--- config.mk ---
export PLATFORM = ihp-sg13g2
export DESIGN_NAME = axi_sram_rd_slave
export DESIGN_NICKNAME = d
export VERILOG_FILES = /design/src/rtl/axi_sram_pkg.sv /design/src/rtl/axi_sram_rd_fifo.sv /design/src/rtl/axi_sram_rd_slave.sv
export SDC_FILE = /design/constraint.sdc
export NUM_CORES = 1
export LEC_CHECK = 0
export ABC_AREA = 1
export BUFFER_PORTS_ARGS = -buffer_cell sg13g2_buf_2
export CAP_MARGIN = 15
export CORE_ASPECT_RATIO = 0.75
export CORE_UTILIZATION = 35
export CTS_CLUSTER_DIAMETER = 100
export CTS_CLUSTER_SIZE = 5
export DETAILED_ROUTE_END_ITERATION = 16
export REMOVE_ABC_BUFFERS = 1
export SYNTH_ARGS = -nofsm -noshare
export SYNTH_HDL_FRONTEND = slang
export SYNTH_SLANG_ARGS = --single-unit
--- constraint.sdc ---
create_clock -name clk -period 1.6 [get_ports clk]
set_input_delay 0.16 -clock clk [delete_from_list [all_inputs] [get_ports clk]]
set_output_delay 0.16 -clock clk [all_outputs]
set_load 0.01 [all_outputs]
--- src/rtl/axi_sram_pkg.sv ---
// axi_sram_pkg: shared codes, FSM encoding, default widths and R-beat
// record for the AXI3 SRAM read slave.
package axi_sram_pkg;

  localparam int ID_W_DEF    = 4;
  localparam int ADDR_W_DEF  = 32;
  localparam int DATA_W_DEF  = 32;
  localparam int SRAM_AW_DEF = 14;

  localparam logic [1:0] RESP_OKAY   = 2'b00;
  localparam logic [1:0] RESP_SLVERR = 2'b10;
  localparam logic [1:0] RESP_DECERR = 2'b11;

  typedef enum logic [1:0] {
    BURST_FIXED = 2'b00,
    BURST_INCR  = 2'b01,
    BURST_WRAP  = 2'b10,
    BURST_RSVD  = 2'b11
  } burst_e;

  typedef enum logic {
    ST_IDLE  = 1'b0,
    ST_BURST = 1'b1
  } state_e;

  // One R beat as it travels through the skid FIFO.
  typedef struct packed {
    logic [DATA_W_DEF-1:0] data;
    logic [1:0]            resp;
    logic                  last;
  } rbeat_t;

  // WRAP is only meaningful for power-of-two beat counts.
  function automatic logic wrap_len_ok(input logic [3:0] len);
    return (len == 4'd1) || (len == 4'd3) || (len == 4'd7) || (len == 4'd15);
  endfunction

endpackage

--- src/rtl/axi_sram_rd_fifo.sv ---
// axi_sram_rd_fifo: 2-entry FIFO carrying {rdata, rresp, rlast} between
// the SRAM return path and the R channel.
module axi_sram_rd_fifo
  import axi_sram_pkg::*;
(
  input  logic       clk,
  input  logic       resetn,
  input  logic       push_i,
  input  rbeat_t     din_i,
  input  logic       pop_i,
  output rbeat_t     dout_o,
  output logic [1:0] count_o,
  output logic       empty_o
);

  rbeat_t     mem_q [2];
  logic       wr_ptr_q;
  logic       rd_ptr_q;
  logic [1:0] cnt_q;

  // Storage, pointers and occupancy; push and pop may coincide.
  always_ff @(posedge clk) begin
    if (!resetn) begin
      mem_q[0] <= '0;
      mem_q[1] <= '0;
      wr_ptr_q <= 1'b0;
      rd_ptr_q <= 1'b0;
      cnt_q    <= 2'd0;
    end else begin
      if (push_i) begin
        mem_q[wr_ptr_q] <= din_i;
        wr_ptr_q        <= ~wr_ptr_q;
      end
      if (pop_i) rd_ptr_q <= ~rd_ptr_q;
      case ({push_i, pop_i})
        2'b10:   cnt_q <= cnt_q + 2'd1;
        2'b01:   cnt_q <= cnt_q - 2'd1;
        default: cnt_q <= cnt_q;
      endcase
    end
  end

  // Overflow is impossible by construction of the issue rule upstream.
  always_ff @(posedge clk) begin
    if (resetn) assert (!(push_i && !pop_i && (cnt_q == 2'd2)));
  end

  assign dout_o  = mem_q[rd_ptr_q];
  assign count_o = cnt_q;
  assign empty_o = (cnt_q == 2'd0);

endmodule

--- src/rtl/axi_sram_rd_slave.sv ---
// axi_sram_rd_slave: AXI3 read-channel slave serving FIXED/INCR/WRAP bursts
// from a 1-cycle-latency synchronous SRAM. The returning SRAM word bypasses
// the skid FIFO when it is empty, so beats stream back-to-back with rready=1.
// Optional macro AXI_SRAM_RANGE_CHECK_EN: out-of-range bursts return DECERR.
module axi_sram_rd_slave
  import axi_sram_pkg::*;
#(
  parameter int ID_W    = ID_W_DEF,
  parameter int ADDR_W  = ADDR_W_DEF,
  parameter int DATA_W  = DATA_W_DEF,
  parameter int SRAM_AW = SRAM_AW_DEF
) (
  input  logic               clk,
  input  logic               resetn,
  input  logic [ID_W-1:0]    arid,
  input  logic [ADDR_W-1:0]  araddr,
  input  logic [3:0]         arlen,
  input  logic [1:0]         arburst,
  input  logic               arvalid,
  output logic               arready,
  output logic [ID_W-1:0]    rid,
  output logic [DATA_W-1:0]  rdata,
  output logic [1:0]         rresp,
  output logic               rlast,
  output logic               rvalid,
  input  logic               rready,
  output logic               sram_en,
  output logic [SRAM_AW-1:0] sram_addr,
  input  logic [DATA_W-1:0]  sram_rdata
);

  state_e             state_q, state_d;
  logic [ID_W-1:0]    id_q;
  logic [3:0]         len_q;
  burst_e             mode_q, mode_d;
  logic [1:0]         resp_q;
  logic               decerr_q;
  logic [SRAM_AW-1:0] addr_q, addr_nxt, wmask;
  logic [4:0]         issue_cnt_q;
  logic               inflight_q, inflight_last_q;
  logic               rst_done_q;

  logic               ar_hs, pop, issue, range_err;
  logic [2:0]         occ;
  rbeat_t             byp, fifo_dout, head;
  logic [1:0]         fifo_cnt;
  logic               fifo_empty, fifo_push, fifo_pop;
  logic               unused_addr_bits;

`ifdef AXI_SRAM_RANGE_CHECK_EN
  assign range_err        = |araddr[ADDR_W-1:SRAM_AW+2];
  assign unused_addr_bits = ^araddr[1:0];
`else
  // Upper address bits alias onto the SRAM.
  assign range_err        = 1'b0;
  assign unused_addr_bits = ^{araddr[ADDR_W-1:SRAM_AW+2], araddr[1:0]};
`endif

  // FSM next state and AR acceptance; arready stays low until one clean edge out of reset.
  always_comb begin
    state_d = state_q;
    arready = 1'b0;
    case (state_q)
      ST_IDLE: begin
        arready = rst_done_q;
        if (arvalid && rst_done_q) state_d = ST_BURST;
      end
      ST_BURST: begin
        if (rvalid && rready && rlast) state_d = ST_IDLE;
      end
      default: state_d = ST_IDLE;
    endcase
  end

  assign ar_hs = arvalid && arready;

  // Normalise the burst type: reserved and non-power-of-two WRAP run as INCR.
  always_comb begin
    mode_d = BURST_INCR;
    if (arburst == BURST_FIXED) mode_d = BURST_FIXED;
    else if ((arburst == BURST_WRAP) && wrap_len_ok(arlen)) mode_d = BURST_WRAP;
  end

  // Next word address for the burst in progress.
  always_comb begin
    wmask = {{(SRAM_AW-4){1'b0}}, len_q};
    case (mode_q)
      BURST_FIXED: addr_nxt = addr_q;
      BURST_WRAP:  addr_nxt = (addr_q & ~wmask) | ((addr_q + 1'b1) & wmask);
      default:     addr_nxt = addr_q + 1'b1;
    endcase
  end

  // R head: FIFO entry if any, otherwise the word arriving from the SRAM now.
  always_comb begin
    byp.data = decerr_q ? '0 : sram_rdata;
    byp.resp = resp_q;
    byp.last = inflight_last_q;
    head     = '0;
    if (!fifo_empty)     head = fifo_dout;
    else if (inflight_q) head = byp;
  end

  assign rvalid = !fifo_empty || inflight_q;
  assign rdata  = head.data;
  assign rresp  = head.resp;
  assign rlast  = head.last;
  assign rid    = id_q;
  assign pop    = rvalid && rready;

  // A bypassed beat that is taken this cycle never enters the FIFO.
  assign fifo_push = inflight_q && !(pop && fifo_empty);
  assign fifo_pop  = pop && !fifo_empty;

  // Issue only while the FIFO can absorb everything already requested.
  assign occ       = {1'b0, fifo_cnt} + {2'b0, inflight_q} - {2'b0, pop};
  assign issue     = (state_q == ST_BURST) && (issue_cnt_q <= {1'b0, len_q}) && (occ < 3'd2);
  assign sram_en   = issue && !decerr_q;
  assign sram_addr = addr_q;

  // Burst context, address walk, in-flight tracking and FSM state.
  always_ff @(posedge clk) begin
    if (!resetn) begin
      state_q         <= ST_IDLE;
      id_q            <= '0;
      len_q           <= 4'd0;
      mode_q          <= BURST_INCR;
      resp_q          <= RESP_OKAY;
      decerr_q        <= 1'b0;
      addr_q          <= '0;
      issue_cnt_q     <= 5'd0;
      inflight_q      <= 1'b0;
      inflight_last_q <= 1'b0;
      rst_done_q      <= 1'b0;
    end else begin
      state_q         <= state_d;
      rst_done_q      <= 1'b1;
      inflight_q      <= issue;
      inflight_last_q <= issue && (issue_cnt_q[3:0] == len_q);
      if (ar_hs) begin
        id_q        <= arid;
        len_q       <= arlen;
        mode_q      <= mode_d;
        decerr_q    <= range_err;
        resp_q      <= range_err ? RESP_DECERR :
                       (arburst == BURST_RSVD) ? RESP_SLVERR : RESP_OKAY;
        addr_q      <= araddr[SRAM_AW+1:2];
        issue_cnt_q <= 5'd0;
      end else if (issue) begin
        addr_q      <= addr_nxt;
        issue_cnt_q <= issue_cnt_q + 5'd1;
      end
    end
  end

  axi_sram_rd_fifo u_fifo (
    .clk     (clk),
    .resetn  (resetn),
    .push_i  (fifo_push),
    .din_i   (byp),
    .pop_i   (fifo_pop),
    .dout_o  (fifo_dout),
    .count_o (fifo_cnt),
    .empty_o (fifo_empty)
  );

endmodule

## Yosys cells after proc, flatten, opt, wreduce, memory -nomap -nowiden

Memory sizes are Yosys's and may differ from the RTL's. A register that Yosys moved wholly into a read port is not among the register bits.
Cells that the tools add are included.

| operators by class | value |
|---|---|
| muxes and demuxes | 23 |
| order comparisons | 2 |
| $add $sub $neg | 6 |
| bitwise operators | 8 |
| reductions and logical operators | 25 |
| eq/ne operators | 11 |

Operator list:

| operator | count |
|---|---|
| 35-bit two-way mux | 3 |
| 35-bit OR reduction | 1 |
| 14-bit two-way mux | 2 |
| 14-bit one-hot mux with 2 select lines | 1 |
| 14-bit by 1-bit adder with 14-bit output (second input constant) | 1 |
| 14-bit AND | 1 |
| 14-bit by 4-bit AND with 14-bit output | 1 |
| 4-bit inverter with 14-bit output | 1 |
| 14-bit bitwise OR | 1 |
| 1-bit two-way mux | 12 |
| 1-bit logical AND | 11 |
| 2-bit equality test (second input constant) | 4 |
| 2-bit logical NOT | 3 |
| 2-bit two-way mux | 3 |
| 5-bit by 1-bit adder with 5-bit output (second input constant) | 1 |
| 5-bit by 4-bit less-or-equal comparator with 1-bit output | 1 |
| 4-bit by 1-bit equality test with 1-bit output (second input constant) | 1 |
| 4-bit by 2-bit equality test with 1-bit output (second input constant) | 1 |
| 4-bit by 3-bit equality test with 1-bit output (second input constant) | 1 |
| 4-bit equality test | 1 |
| 4-bit equality test (second input constant) | 1 |
| 1-bit logical OR | 4 |
| 1-bit inverter | 4 |
| 2-bit one-hot mux with 2 select lines | 1 |
| 12 further kinds | 14 |

| word-level totals | value |
|---|---|
| output and inout port bits | 56 |
| memories | 1 |
| memory bits (writable) | 70 |
| register bits after elaboration | 39 |

Memories:

| memory | words | width | rd ports | clocked after memory_dff | write ports | line | text |
|---|---|---|---|---|---|---|---|
| u_fifo.mem_q | 2 | 35 | 1 | 1 | 2 | axi_sram_rd_fifo.sv:16 | `rbeat_t mem_q [2];` |

## Longest topological paths before layout

Gate-level depths: netlist (run 1).

| depth | value |
|---|---|
| depth in word-level cells | 12 |
| mapped depth | 15 |
| depth with buffers taken out | 13 |

## Hierarchy

A second synthesis (run 1) with hierarchy kept.

| unflattened totals | value |
|---|---|
| cell total of the unflattened synthesis | 760 |
| area, all modules | 10719.2 sq um |

Modules (own cells, without submodules):

| module | cells an instance | instances | area an instance (sq um) |
|---|---|---|---|
| axi_sram_rd_fifo | 403 | 1 | 6435.7 |
| axi_sram_rd_slave | 357 | 1 | 4283.6 |

## Worst setup path before layout (run 1)

Ideal clock, no wire load.

| timing | value |
|---|---|
| path kind | register to register |
| start point | reg addr_q[0] (netlist: sram_addr[0]) |
| end point | reg addr_q[12] (netlist: sram_addr[12]) |
| period minus slack after synthesis | 1.288 ns |
| cell stages (with the launch flop) | 12 |
| setup time | 0.119 ns |
| path buffers | 0 |
| path slack | 0.312 ns |
| data arrival time | 1.169 ns |
| path through | dfrbpq_1 > nand2_2 > nor3_2 > nand3_1 > nor3_2 > nand3_1 > nor3_2 > nand2_1 > nand2_2 > nand2_2 > nor2b_2 > nor2_2 |

| between the ends | value |
|---|---|
| longest elaborated chain between the ends | 6 |

Ends and longest elaborated chain:

| item | line | text |
|---|---|---|
| start: declaration | axi_sram_rd_slave.sv:38 | `logic [SRAM_AW-1:0] addr_q, addr_nxt, wmask;` |
| start signal: assignment | axi_sram_rd_slave.sv:147 | `addr_q <= araddr[SRAM_AW+1:2];` |
| start signal: assignment | axi_sram_rd_slave.sv:150 | `addr_q <= addr_nxt;` |
| 14-bit by 1-bit adder with 14-bit output * | axi_sram_rd_slave.sv:89, axi_sram_rd_slave.sv:90 |  |
| 14-bit by 4-bit AND with 14-bit output | axi_sram_rd_slave.sv:89 | `BURST_WRAP: addr_nxt = (addr_q & ~wmask) \| ((addr_q + 1'b1) & wmask);` |
| 14-bit bitwise OR | axi_sram_rd_slave.sv:89 |  |
| 14-bit one-hot mux with 2 select lines * | axi_sram_rd_slave.sv:87 | `case (mode_q)` |
| 14-bit two-way mux * | axi_sram_rd_slave.sv:149 | `end else if (issue) begin` |
| 14-bit two-way mux * | axi_sram_rd_slave.sv:140 | `if (ar_hs) begin` |

Mark *: on every way between the ends. The rest lies on a longest branch, timed or not. The select of a mux whose other input is x is not followed.
A chain may end at the register's enable or synchronous reset.

## Worst setup path after layout (run 1)

| timing | value |
|---|---|
| start point | reg u_fifo.cnt_q[0] (netlist: u_fifo.count_o[0]) |
| end point | out rdata[1] |

| between the ends | value |
|---|---|
| longest elaborated chain between the ends | 2 |

Ends and longest elaborated chain:

| item | line | text |
|---|---|---|
| start: declaration | axi_sram_rd_fifo.sv:19 | `logic [1:0] cnt_q;` |
| start signal: assignment | axi_sram_rd_fifo.sv:36 | `2'b10: cnt_q <= cnt_q + 2'd1;` |
| start signal: assignment | axi_sram_rd_fifo.sv:37 | `2'b01: cnt_q <= cnt_q - 2'd1;` |
| start signal: assignment | axi_sram_rd_fifo.sv:38 | `default: cnt_q <= cnt_q;` |
| 2-bit logical NOT | axi_sram_rd_fifo.sv:50 | `assign empty_o = (cnt_q == 2'd0);` |
| 35-bit two-way mux | axi_sram_rd_slave.sv:100 | `if (!fifo_empty) head = fifo_dout;` |
| end: declaration | axi_sram_rd_slave.sv:22 | `output logic [DATA_W-1:0] rdata,` |

No other way between the ends.

==> results of run 1 <==
==> metal layers <==
layer   vias to the layer above  part of all wire  wire, microns
Metal5                        -          0.000099              2
Metal3                       69              0.45           9030
Metal1                     2728                 -              -
Metal2                     2077              0.53          10700
Metal4                        4             0.021            419
==> kinds of logic after synthesis <==
kind of cell / count (synthesis) / share of synthesized area
AOI/OAI and AO/OA: 250 / 0.233
xor gates and xnor gates: 1 / 0.00146
buffers and inverters: 151 / 0.0957
DFF: 107 / 0.527
other: 2 / 0.00146
and+or+nand+nor: 176 / 0.141
==> where the power goes <==
part / total, mW / switching (mW) / internal (mW)
logic: 0.463 / 0.295 / 0.168
clock network: 2.26 / 0.758 / 1.51
registers: 3.75 / 0.0313 / 3.72
total: 6.47 / 1.08 / 5.39
==> critical path, stage by stage, from the launching register on <==
cell and delay (ns):
dfrbpq_1 0.21, nor2_2 0.10, buf_4 0.15, buf_4 0.13, buf_2 0.12, a21oi_1 0.05, o21ai_1 0.07, o21ai_1 0.08
buf_2 0.10
==> state kept, by name, summed over array words and instances (netlist names), 2 cells and up, named ones only <==
signal and cells:
sram_addr 14, len_q 4, mode_q 2, u_fifo.mem_q 68, rid 4, issue_cnt_q 5, u_fifo.count_o 2
==> cells in the final DEF, fill, tap and decap left out, drive strengths merged, types with 2 or more instances in the layout <==
cell type,synthesis,layout
buf,41,190
o21ai,161,161
inv,110,115
dfrbpq,107,107
tiehi,1,107
nand2,106,106
a21oi,74,74
nor2,41,41
a22oi,9,9
nor3,8,8
nand2b,7,7
nand3,5,5
nor2b,4,4
a221oi,3,3
a21o,3,3
nand4,2,2
==> path summary, 6_finish.rpt <==
| path | slack (ns) | to | cells after the start | startpoint |
|---|---|---|---|---|
| max | 0.15 | rdata[1] | 8 | u_fifo.count_o[0] |
| min | 0.04 | u_fifo.mem_q[0][22] | 3 | sram_rdata[19] |
| min reg2reg | 0.29 | rid[2] | 2 | rid[2] |
| max reg2reg | 0.17 | sram_addr[13] | 11 | sram_addr[0] |
==> cell type report <==
type                       instances  area share
timing repair buffer             173       0.121
sequential                       107       0.413
clock buffer                      17      0.0591
inverter                         110      0.0483
multi-input combinational        427       0.295
clock inverter                     5     0.00215
tie                              108      0.0618
==> through the flow <==
stage / power, mW / hold WS, ns / TNS [ns] / area [sq um]
after floorplan: 4.01 / 0.192 / -57.91 / 10400
after global placement: 4.23 / 0.276 / 0 / 11900
after detailed placement: 4.24 / 0.283 / 0 / 11900
after CTS: 6.54 / 0.00923 / 0 / 12700
after global routing: 6.70 / 0.0112 / 0 / 12700
final: 6.47 / 0.0358 / 0 / 12700
==> synthesized netlist by cell type (2+ instances only) <==
cell type    n  area share
o21ai_1    161        0.15
dfrbpq_1   107        0.53
inv_1      106       0.058
nand2_1     99       0.072
a21oi_1     73       0.067
nor2_1      39       0.028
buf_1       34       0.025
a22oi_1      9      0.0098
nand2_2      7      0.0077
nand2b_1     7      0.0064
buf_4        5      0.0073
nand3_1      5      0.0046
nor3_1       5      0.0046
a21o_1       3      0.0038
a221oi_1     3      0.0044
nor3_2       3      0.0049
buf_2        2      0.0018
inv_2        2      0.0015
inv_4        2      0.0022
nand4_1      2      0.0022
nor2_2       2      0.0022
nor2b_1      2      0.0018
nor2b_2      2      0.0026
==> summary.txt, run 1 <==
Clock tree
  • Clk Latency, worst-skew pair: 0.30 ns
  • Hold buffer count at CTS: 0
  • Cts bufs inserted: 17
  • Clock buffer depth: 2
  • CTS H-Tree Depth: 4
  • CTS tree: built
  • Clock-pin slew on the worst setup and hold paths: 0.03 ns
  • Post-cts sizing count: 3
  • Number of buffers added for setup after CTS: 0
  • CTS sink cnt: 107
  • CTS Root Buffer Type: buf_8

Floorplanning
  • Chip width: 230 microns
  • Die area: 41500 sq um
  • CORE AREA: 27900 sq um
  • Tap Cells: 0
  • DIE HEIGHT: 181 microns
  • Site Rows: 38
  • Starting Density: 0.357
  • # IOs: 134

GRT
  • GR Overflow Total: 0
  • Vias in the first global route: 5163
  • GRT Metal2 Usage: 0.154
  • First-pass GRT wire length: 32.1 mm
  • Metal3 Track Usage GR: 0.111
  • Busiest grt layer: Metal2
  • Routing usage on Metal4: 0
  • Pin count of the biggest net entering global routing: 17
  • Initial antenna violation count: 0
  • Gr usage total: 0.0655

Timing
  • # setup viols final: 0
  • Fmax: 688 MHz
  • Period utilization: 0.909
  • Min Clock Period, post-route: 1.45 ns
  • Final Max Slew Viols: 0
  • Worst setup margin: 0.146 ns
  • Rel. slew slack: 0.812
  • Fin. Hold Viols: 0
  • Slew @ Worst Pin: 0.470 ns
  • Clock skew after layout: 0.00462 ns
  • RSZ-0062 raised after global routing: no
  • Max-fanout violation count: 1

Placed design
  • GPL Wtd Cong: 0.484
  • Port-buffer cells: 114
  • Placed insts: 925
  • Hpwl dp: 16.0 mm
  • Pre-CTS WS: 0.178 ns

Drt
  • Drt drc: 0
  • Routed via count: 4878
  • DRT iter0 DRCs: 193
  • Routed Wire Length: 20.2 mm
  • Post-route ant nets: 0
  • Routed length per placed instance: 21.3 microns
  • First drt pass iteration count: 5
  • Vias per inst: 5.15

Finish
  • Number of diodes: 0
  • Multi-input gate area: 3740 sq um
  • Layout Cells excl Fill: 947
  • # fillers: 1710
  • Util after Layout: 0.455
  • Fin nets: 1022
  • Share of cells above drive strength 1: 0.180
  • Area growth from synthesis to layout: 27.6%
  • FF+latch area: 5240 sq um

Worst setup path
  • Critical path peak fanout: 8
  • WP data required: 1.44 ns
  • Arr. time, crit path: 1.29 ns
  • Setup CP Type: reg2out
  • Critical Path Source Type: flop
  • Setup crit end kind: output port

Min path
  • Hold WC Path Type: in2reg

Synthesis
  • Mapped Cells: 687
  • Syn avg cell area: 14.5 sq um
  • Post-synthesis cell area: 9940 sq um
  • Synthesis Warnings: 1
  • Sequential-to-total area share from yosys stat: 0.527
  • Synth Flop Type: dfrbpq_1
  • Unique masters post-synth: 30
  • Number of synthesized register bits: 107

Run status
  • Run status: finished with violations
  • Violated checks: max-fanout violations

Flow run
  • Max-cap violations: 0

Power
  • Pleak: 1010 nW
  • Peak VDD IR: 13.5 mV
  • Power Density: 510 nW/um^2
No activity file was read; power rests on OpenSTA's default activity.
==> run 2, diff against run 1 <==
Settings changed: CORE_UTILIZATION 35 to 55, PLACE_DENSITY set to 0.82.
==> summary.txt, run 2 (same netlist as run 1, synthesis figures left out) <==
Placed design
  • Hpwl dp: 16.2 mm (was 16.0 mm)
  • Placed insts: 920 (was 925)
  • Area after DPL: 11800 sq um (was 11900 sq um)
  • GPL Wtd Cong: 0.520 (was 0.484)
  • Pre-CTS WS: 0.0801 ns (was 0.178 ns)
  • Port-buffer cells: 114 (unchanged)

Clock tree
  • Clk Latency, worst-skew pair: 0.30 ns (about the same)
  • Cts bufs inserted: 17 (unchanged)
  • Hold buffer count at CTS: 0 (unchanged)
  • Clock-pin slew on the worst setup and hold paths: 0.03 ns (about the same)
  • Clock buffer depth: 2 (unchanged)
  • CTS sink cnt: 107 (unchanged)
  • CTS H-Tree Depth: 4 (unchanged)
  • CTS Root Buffer Type: buf_8 (unchanged)
  • CTS tree: built (unchanged)

Finish
  • Largest Register: u_fifo.mem_q (unchanged)
  • Util after Layout: 0.723 (was 0.455)
  • FF+latch area: 5250 sq um (was 5240 sq um)
  • Number of diodes: 0 (unchanged)
  • # fillers: 786 (was 1710)
  • Share of cells above drive strength 1: 0.180 (about the same)
  • Largest register FFs: 68 (unchanged)
  • Most frequent cells in the layout: o21ai_1 (161), buf_2 (123), inv_1 (111) (was o21ai_1 (161), buf_2 (127), inv_1 (111))
  • Commonest non-fill, non-tap cell in the layout: o21ai_1 (unchanged)
  • Layout Cells excl Fill: 945 (was 947)
  • Area growth from synthesis to layout: 27.4% (was 27.6%)
  • Finished Cell Area: 12700 sq um (about the same)
  • Fin nets: 1020 (was 1022)
  • Multi-input gate area: 3750 sq um (was 3740 sq um)

Floorplanning
  • CORE AREA: 17500 sq um (was 27900 sq um)
  • Tap Cells: 0 (unchanged)
  • Chip width: 190 microns (was 230 microns)
  • # IOs: 134 (unchanged)
  • DIE HEIGHT: 151 microns (was 181 microns)
  • Site Rows: 30 (was 38)
  • Die area: 28800 sq um (was 41500 sq um)
  • Starting Density: 0.567 (was 0.357)

Worst setup path
  • WP data required: 1.77 ns (was 1.44 ns)
  • Setup CP Type: reg2reg (was reg2out)
  • Crit-path max cell delay: 0.22 ns (was 0.21 ns)
  • Crit-path cells: inv_4 -> nand2_1 -> nand2_1 -> nand4_1 -> nor2_1 -> nand2_2 -> nand2_1 -> nand2b_1 -> inv_2 -> buf_2 -> o21ai_1 -> a21oi_1 (was nor2_2 -> buf_4 -> buf_4 -> buf_2 -> a21oi_1 -> o21ai_1 -> o21ai_1 -> buf_2)
  • Setup crit end kind: flop (was output port)
  • Most common cell on crit path: nand2_1
  • Slowest cell on crit path: dfrbpq_1 (unchanged)
  • Critical path peak fanout: 8 (unchanged)
  • Worst R2R Path Depth: 12 (was 11)
  • Critical Path Source Type: flop (unchanged)
  • Arr. time, crit path: 1.67 ns (was 1.29 ns)

Timing
  • Min Clock Period, post-route: 1.50 ns (was 1.45 ns)
  • Rel. slew slack: 0.900 (was 0.812)
  • Fmax: 668 MHz (was 688 MHz)
  • Clock skew after layout: 0.00429 ns (was 0.00462 ns)
  • Slew @ Worst Pin: 0.252 ns (was 0.470 ns)
  • Final Max Slew Viols: 0 (unchanged)
  • RSZ-0062 raised after global routing: no (unchanged)
  • Worst setup margin: 0.104 ns (was 0.146 ns)
  • Period utilization: 0.935 (was 0.909)
  • Max-fanout violation count: 1 (unchanged)
  • # setup viols final: 0 (unchanged)
  • Fin. Hold Viols: 0 (unchanged)

Power
  • Peak VDD IR: 14.2 mV (was 13.5 mV)
  • Power Density: 512 nW/um^2 (was 510 nW/um^2)
  • Pwr Total: 6.48 mW (was 6.47 mW)
  • Pleak: 389 nW (was 1010 nW)

Drt
  • Routed via count: 5162 (was 4878)
  • Drt drc: 0 (unchanged)
  • DRT iter0 DRCs: 334 (was 193)
  • Routed Wire Length: 20.6 mm (was 20.2 mm)
  • Post-route ant nets: 0 (unchanged)
  • Vias per inst: 5.46 (was 5.15)
  • Routed length per placed instance: 21.8 microns (was 21.3 microns)
  • First drt pass iteration count: 4 (was 5)

GRT
  • First-pass GRT wire length: 32.9 mm (was 32.1 mm)
  • GR Overflow Total: 0 (unchanged)
  • Pin count of the biggest net entering global routing: 17 (unchanged)
  • Gr usage total: 0.0964 (was 0.0655)
  • Initial antenna violation count: 0 (unchanged)
  • Vias in the first global route: 5242 (was 5163)

Flow run
  • Max-cap violations: 0 (unchanged)

Min path
  • Hold WC Path Type: in2reg (unchanged)
  • WHS Path Cells: 3 (unchanged)

Run status
  • Violated checks: max-fanout violations (unchanged)
  • Run status: finished with violations (unchanged)
[run 2: worst max-delay path: cells and delay by family, from the launching register on]
| family | cells | cell delay, ns |
|---|---|---|
| AND/OR/NAND/NOR | 7 | 0.68 |
| AO/OA/AOI/OAI | 2 | 0.15 |
| buffers and inverters | 3 | 0.31 |
| flip-flops | 1 | 0.22 |
[run 2: report_power, final]
part,switching [mW],internal [mW]
Clock,0.763,1.51
Combinational,0.302,0.164
Sequential,0.0332,3.72
Total,1.10,5.39
[run 2: metrics by stage]
stage	hold slack [ns]	TNS (ns)
final	0.0325	0
after global placement	0.274	0
after global routing	0.0155	0
after detailed placement	0.280	0
after CTS	0.0109	0
after floorplan	0.192	-57.91
[run 2: area by class of cell]
cell class              count  share of cell area
flip-flops and latches    107               0.414
clock inverters             5             0.00215
clock buffers              17              0.0592
multi-input cells         427               0.296
inverters                 110              0.0484
repair buffers            171               0.118
tie cells                 108              0.0619
[run 2: per-layer routing]
metal / global-route usage / vias to the layer above / wire length [microns]
Metal5: 0 / - / 0
Metal4: 0.00229 / 0 / 711
Metal3: 0.146 / 171 / 8660
Metal2: 0.249 / 2273 / 11200
Metal1: - / 2718 / -
[run 2: final timing paths]
kind / endpoint / from / slack (ns)
min reg2reg: rid[3] / rid[3] / 0.29
min: u_fifo.mem_q[0][4] / sram_rdata[1] / 0.03
max reg2reg: sram_addr[7] / inflight_q / 0.10
max: sram_addr[7] / inflight_q / 0.10
[run 2: what timing repair did]
action                                  in CTS  in global routing
resized for setup                            3                  7
endpoints found under the setup margin       7                 76
setup buffers                                0                  3
pin swaps                                    0                  4
==> run 3, diff against run 2 <==
Settings changed: PLACE_DENSITY 0.82 to 0.92.
==> summary.txt, run 3 (same netlist as run 1, synthesis figures left out) <==
Flow run
  • Max-cap violations: 0 (unchanged)

Drt
  • First drt pass iteration count: 4 (unchanged)
  • DRT iter0 DRCs: 272 (was 334)
  • Drt drc: 0 (unchanged)
  • Routed via count: 5202 (was 5162)
  • Routed length per placed instance: 22.2 microns (was 21.8 microns)
  • Routed Wire Length: 21.1 mm (was 20.6 mm)
  • Post-route ant nets: 0 (unchanged)
  • Vias per inst: 5.47 (was 5.46)

Timing
  • Period utilization: 0.940 (was 0.935)
  • Min Clock Period, post-route: 1.50 ns (about the same)
  • Fin Hold WS: 0.0361 ns (was 0.0325 ns)
  • Setup TNS: 0 ns (unchanged)
  • Slew @ Worst Pin: 0.324 ns (was 0.252 ns)
  • Max-fanout violation count: 1 (unchanged)
  • Final Max Slew Viols: 0 (unchanged)
  • Fin. Hold Viols: 0 (unchanged)
  • Clock skew after layout: 0.00668 ns (was 0.00429 ns)
  • Worst setup margin: 0.0964 ns (was 0.104 ns)
  • Fmax: 665 MHz (was 668 MHz)
  • Rel. slew slack: 0.871 (was 0.900)
  • # setup viols final: 0 (unchanged)

Worst setup path
  • Critical path peak fanout: 8 (unchanged)
  • Most common cell on crit path: buf_4 (was nand2_1)
  • Arr. time, crit path: 1.34 ns (was 1.67 ns)
  • Worst path buffer plus inverter count: 4 (was 3)
  • Crit-path max cell delay: 0.21 ns (was 0.22 ns)
  • Setup CP Type: reg2out (was reg2reg)
  • Crit-path cells: nor2_1 -> buf_4 -> nand2_1 -> buf_4 -> buf_4 -> o21ai_1 -> buf_2 (was inv_4 -> nand2_1 -> nand2_1 -> nand4_1 -> nor2_1 -> nand2_2 -> nand2_1 -> nand2b_1 -> inv_2 -> buf_2 -> o21ai_1 -> a21oi_1)
  • Setup crit end kind: output port (was flop)
  • Top delay family on crit path: buffers and inverters (was simple AND/OR/NAND/NOR gates)
  • R2r setup slk: 0.17 ns (was 0.10 ns)
  • Critical Path Source Type: flop (unchanged)
  • Slowest cell on crit path: dfrbpq_1 (unchanged)
  • WP data required: 1.44 ns (was 1.77 ns)
  • Worst R2R Path Depth: 11 (was 12)
  • Levels on crit path: 7 (was 12)

Run status
  • Violated checks: max-fanout violations (unchanged)
  • Run status: finished with violations (unchanged)

Finish
  • Fin nets: 1026 (was 1020)
  • # fillers: 812 (was 786)
  • Finished Cell Area: 12700 sq um (about the same)
  • Most frequent cells in the layout: o21ai_1 (161), buf_2 (120), inv_1 (111) (was o21ai_1 (161), buf_2 (123), inv_1 (111))
  • Share of cells above drive strength 1: 0.177 (was 0.180)
  • FF+latch area: 5240 sq um (was 5250 sq um)
  • Multi-input gate area: 3740 sq um (was 3750 sq um)
  • Largest register FFs: 68 (unchanged)
  • Largest Register: u_fifo.mem_q (unchanged)
  • Util after Layout: 0.727 (was 0.723)
  • Number of diodes: 0 (unchanged)
  • Commonest non-fill, non-tap cell in the layout: o21ai_1 (unchanged)
  • Area growth from synthesis to layout: 28.2% (was 27.4%)
  • Layout Cells excl Fill: 951 (was 945)

Clock tree
  • Clock buffer depth: 2 (unchanged)
  • CTS tree: built (unchanged)
  • Clock-pin slew on the worst setup and hold paths: 0.03 ns (about the same)
  • CTS Root Buffer Type: buf_8 (unchanged)
  • CTS H-Tree Depth: 4 (unchanged)
  • Cts bufs inserted: 17 (unchanged)
  • Clk Latency, worst-skew pair: 0.30 ns (about the same)
  • CTS sink cnt: 107 (unchanged)

Placed design
  • Area after DPL: 11900 sq um (was 11800 sq um)
  • Port-buffer cells: 114 (unchanged)
  • GPL Wtd Cong: 0.499 (was 0.520)
  • Placed insts: 926 (was 920)
  • Pre-CTS WS: 0.146 ns (was 0.0801 ns)
  • Hpwl dp: 16.2 mm (about the same)

GRT
  • GR Overflow Total: 0 (unchanged)
  • Pin count of the biggest net entering global routing: 17 (unchanged)
  • Gr usage total: 0.0979 (was 0.0964)
  • Initial antenna violation count: 0 (unchanged)
  • Vias in the first global route: 5207 (was 5242)
  • First-pass GRT wire length: 33.4 mm (was 32.9 mm)

Floorplanning
  • Chip width: 190 microns (unchanged)
  • Die area: 28800 sq um (unchanged)
  • CORE AREA: 17500 sq um (unchanged)
  • Site Rows: 30 (unchanged)
  • Starting Density: 0.567 (unchanged)
  • DIE HEIGHT: 151 microns (unchanged)
  • # IOs: 134 (unchanged)
  • Tap Cells: 0 (unchanged)

Min path
  • WHS Path Cells: 3 (unchanged)
  • Hold WC Path Type: in2reg (unchanged)

Power
  • Pleak: 378 nW (was 389 nW)
  • Pwr Total: 6.49 mW (was 6.48 mW)
  • Peak VDD IR: 12.8 mV (was 14.2 mV)
  • Power Density: 510 nW/um^2 (was 512 nW/um^2)
run 3: changes by cell type in the layout (fill, tap and decap cells not counted), moves of 2 or more:
cell and delta:
buf_1 +5, buf_2 -3, buf_4 +2, buf_8 +2, dfrbpq_1 +2, dfrbpq_2 -2
run 3: cell type report:
type | instances | area share
multi-input cells | 427 | 0.294
inverters | 110 | 0.0481
clock inverters | 5 | 0.00214
flip-flops and latches | 107 | 0.411
tie cells | 108 | 0.0615
clock buffers | 17 | 0.0588
repair buffers | 177 | 0.124
run 3: power by group:
| part | internal [mW] | switching [mW] | total [mW] |
|---|---|---|---|
| Combinational | 0.173 | 0.304 | 0.478 |
| Clock | 1.51 | 0.762 | 2.27 |
| Sequential | 3.72 | 0.0337 | 3.75 |
run 3: worst paths after layout:
kind / from / end
min reg2reg: rid[1] / rid[1]
max: u_fifo.count_o[0] / rdata[31]
max reg2reg: sram_addr[0] / sram_addr[13]
min: sram_rdata[25] / u_fifo.mem_q[0][28]
run 3: worst register-to-register path: stages, from the launching register on:
cell and delay [ns]:
dfrbpq_1 0.24, nand2_2 0.10, nor3_2 0.13, nand3_1 0.16
nor3_2 0.11, nand3_1 0.11, buf_4 0.10, nor3_2 0.09
nand3_1 0.09, nand2_1 0.06, nand2_2 0.05, a21oi_2 0.06
run 3: layer usage:
| metal | share of wire | GRT usage | wire length (microns) |
|---|---|---|---|
| Metal5 | 0.00033 | 0 | 7 |
| Metal4 | 0.047 | 0.00183 | 994 |
| Metal3 | 0.41 | 0.148 | 8740 |
| Metal2 | 0.54 | 0.252 | 11400 |
run 3: repair_timing:
action,CTS,global route
setup endpoints to repair,18,27
setup buffers,0,3
hold buffers,0,0
pin swaps,0,2
resized for setup,4,11
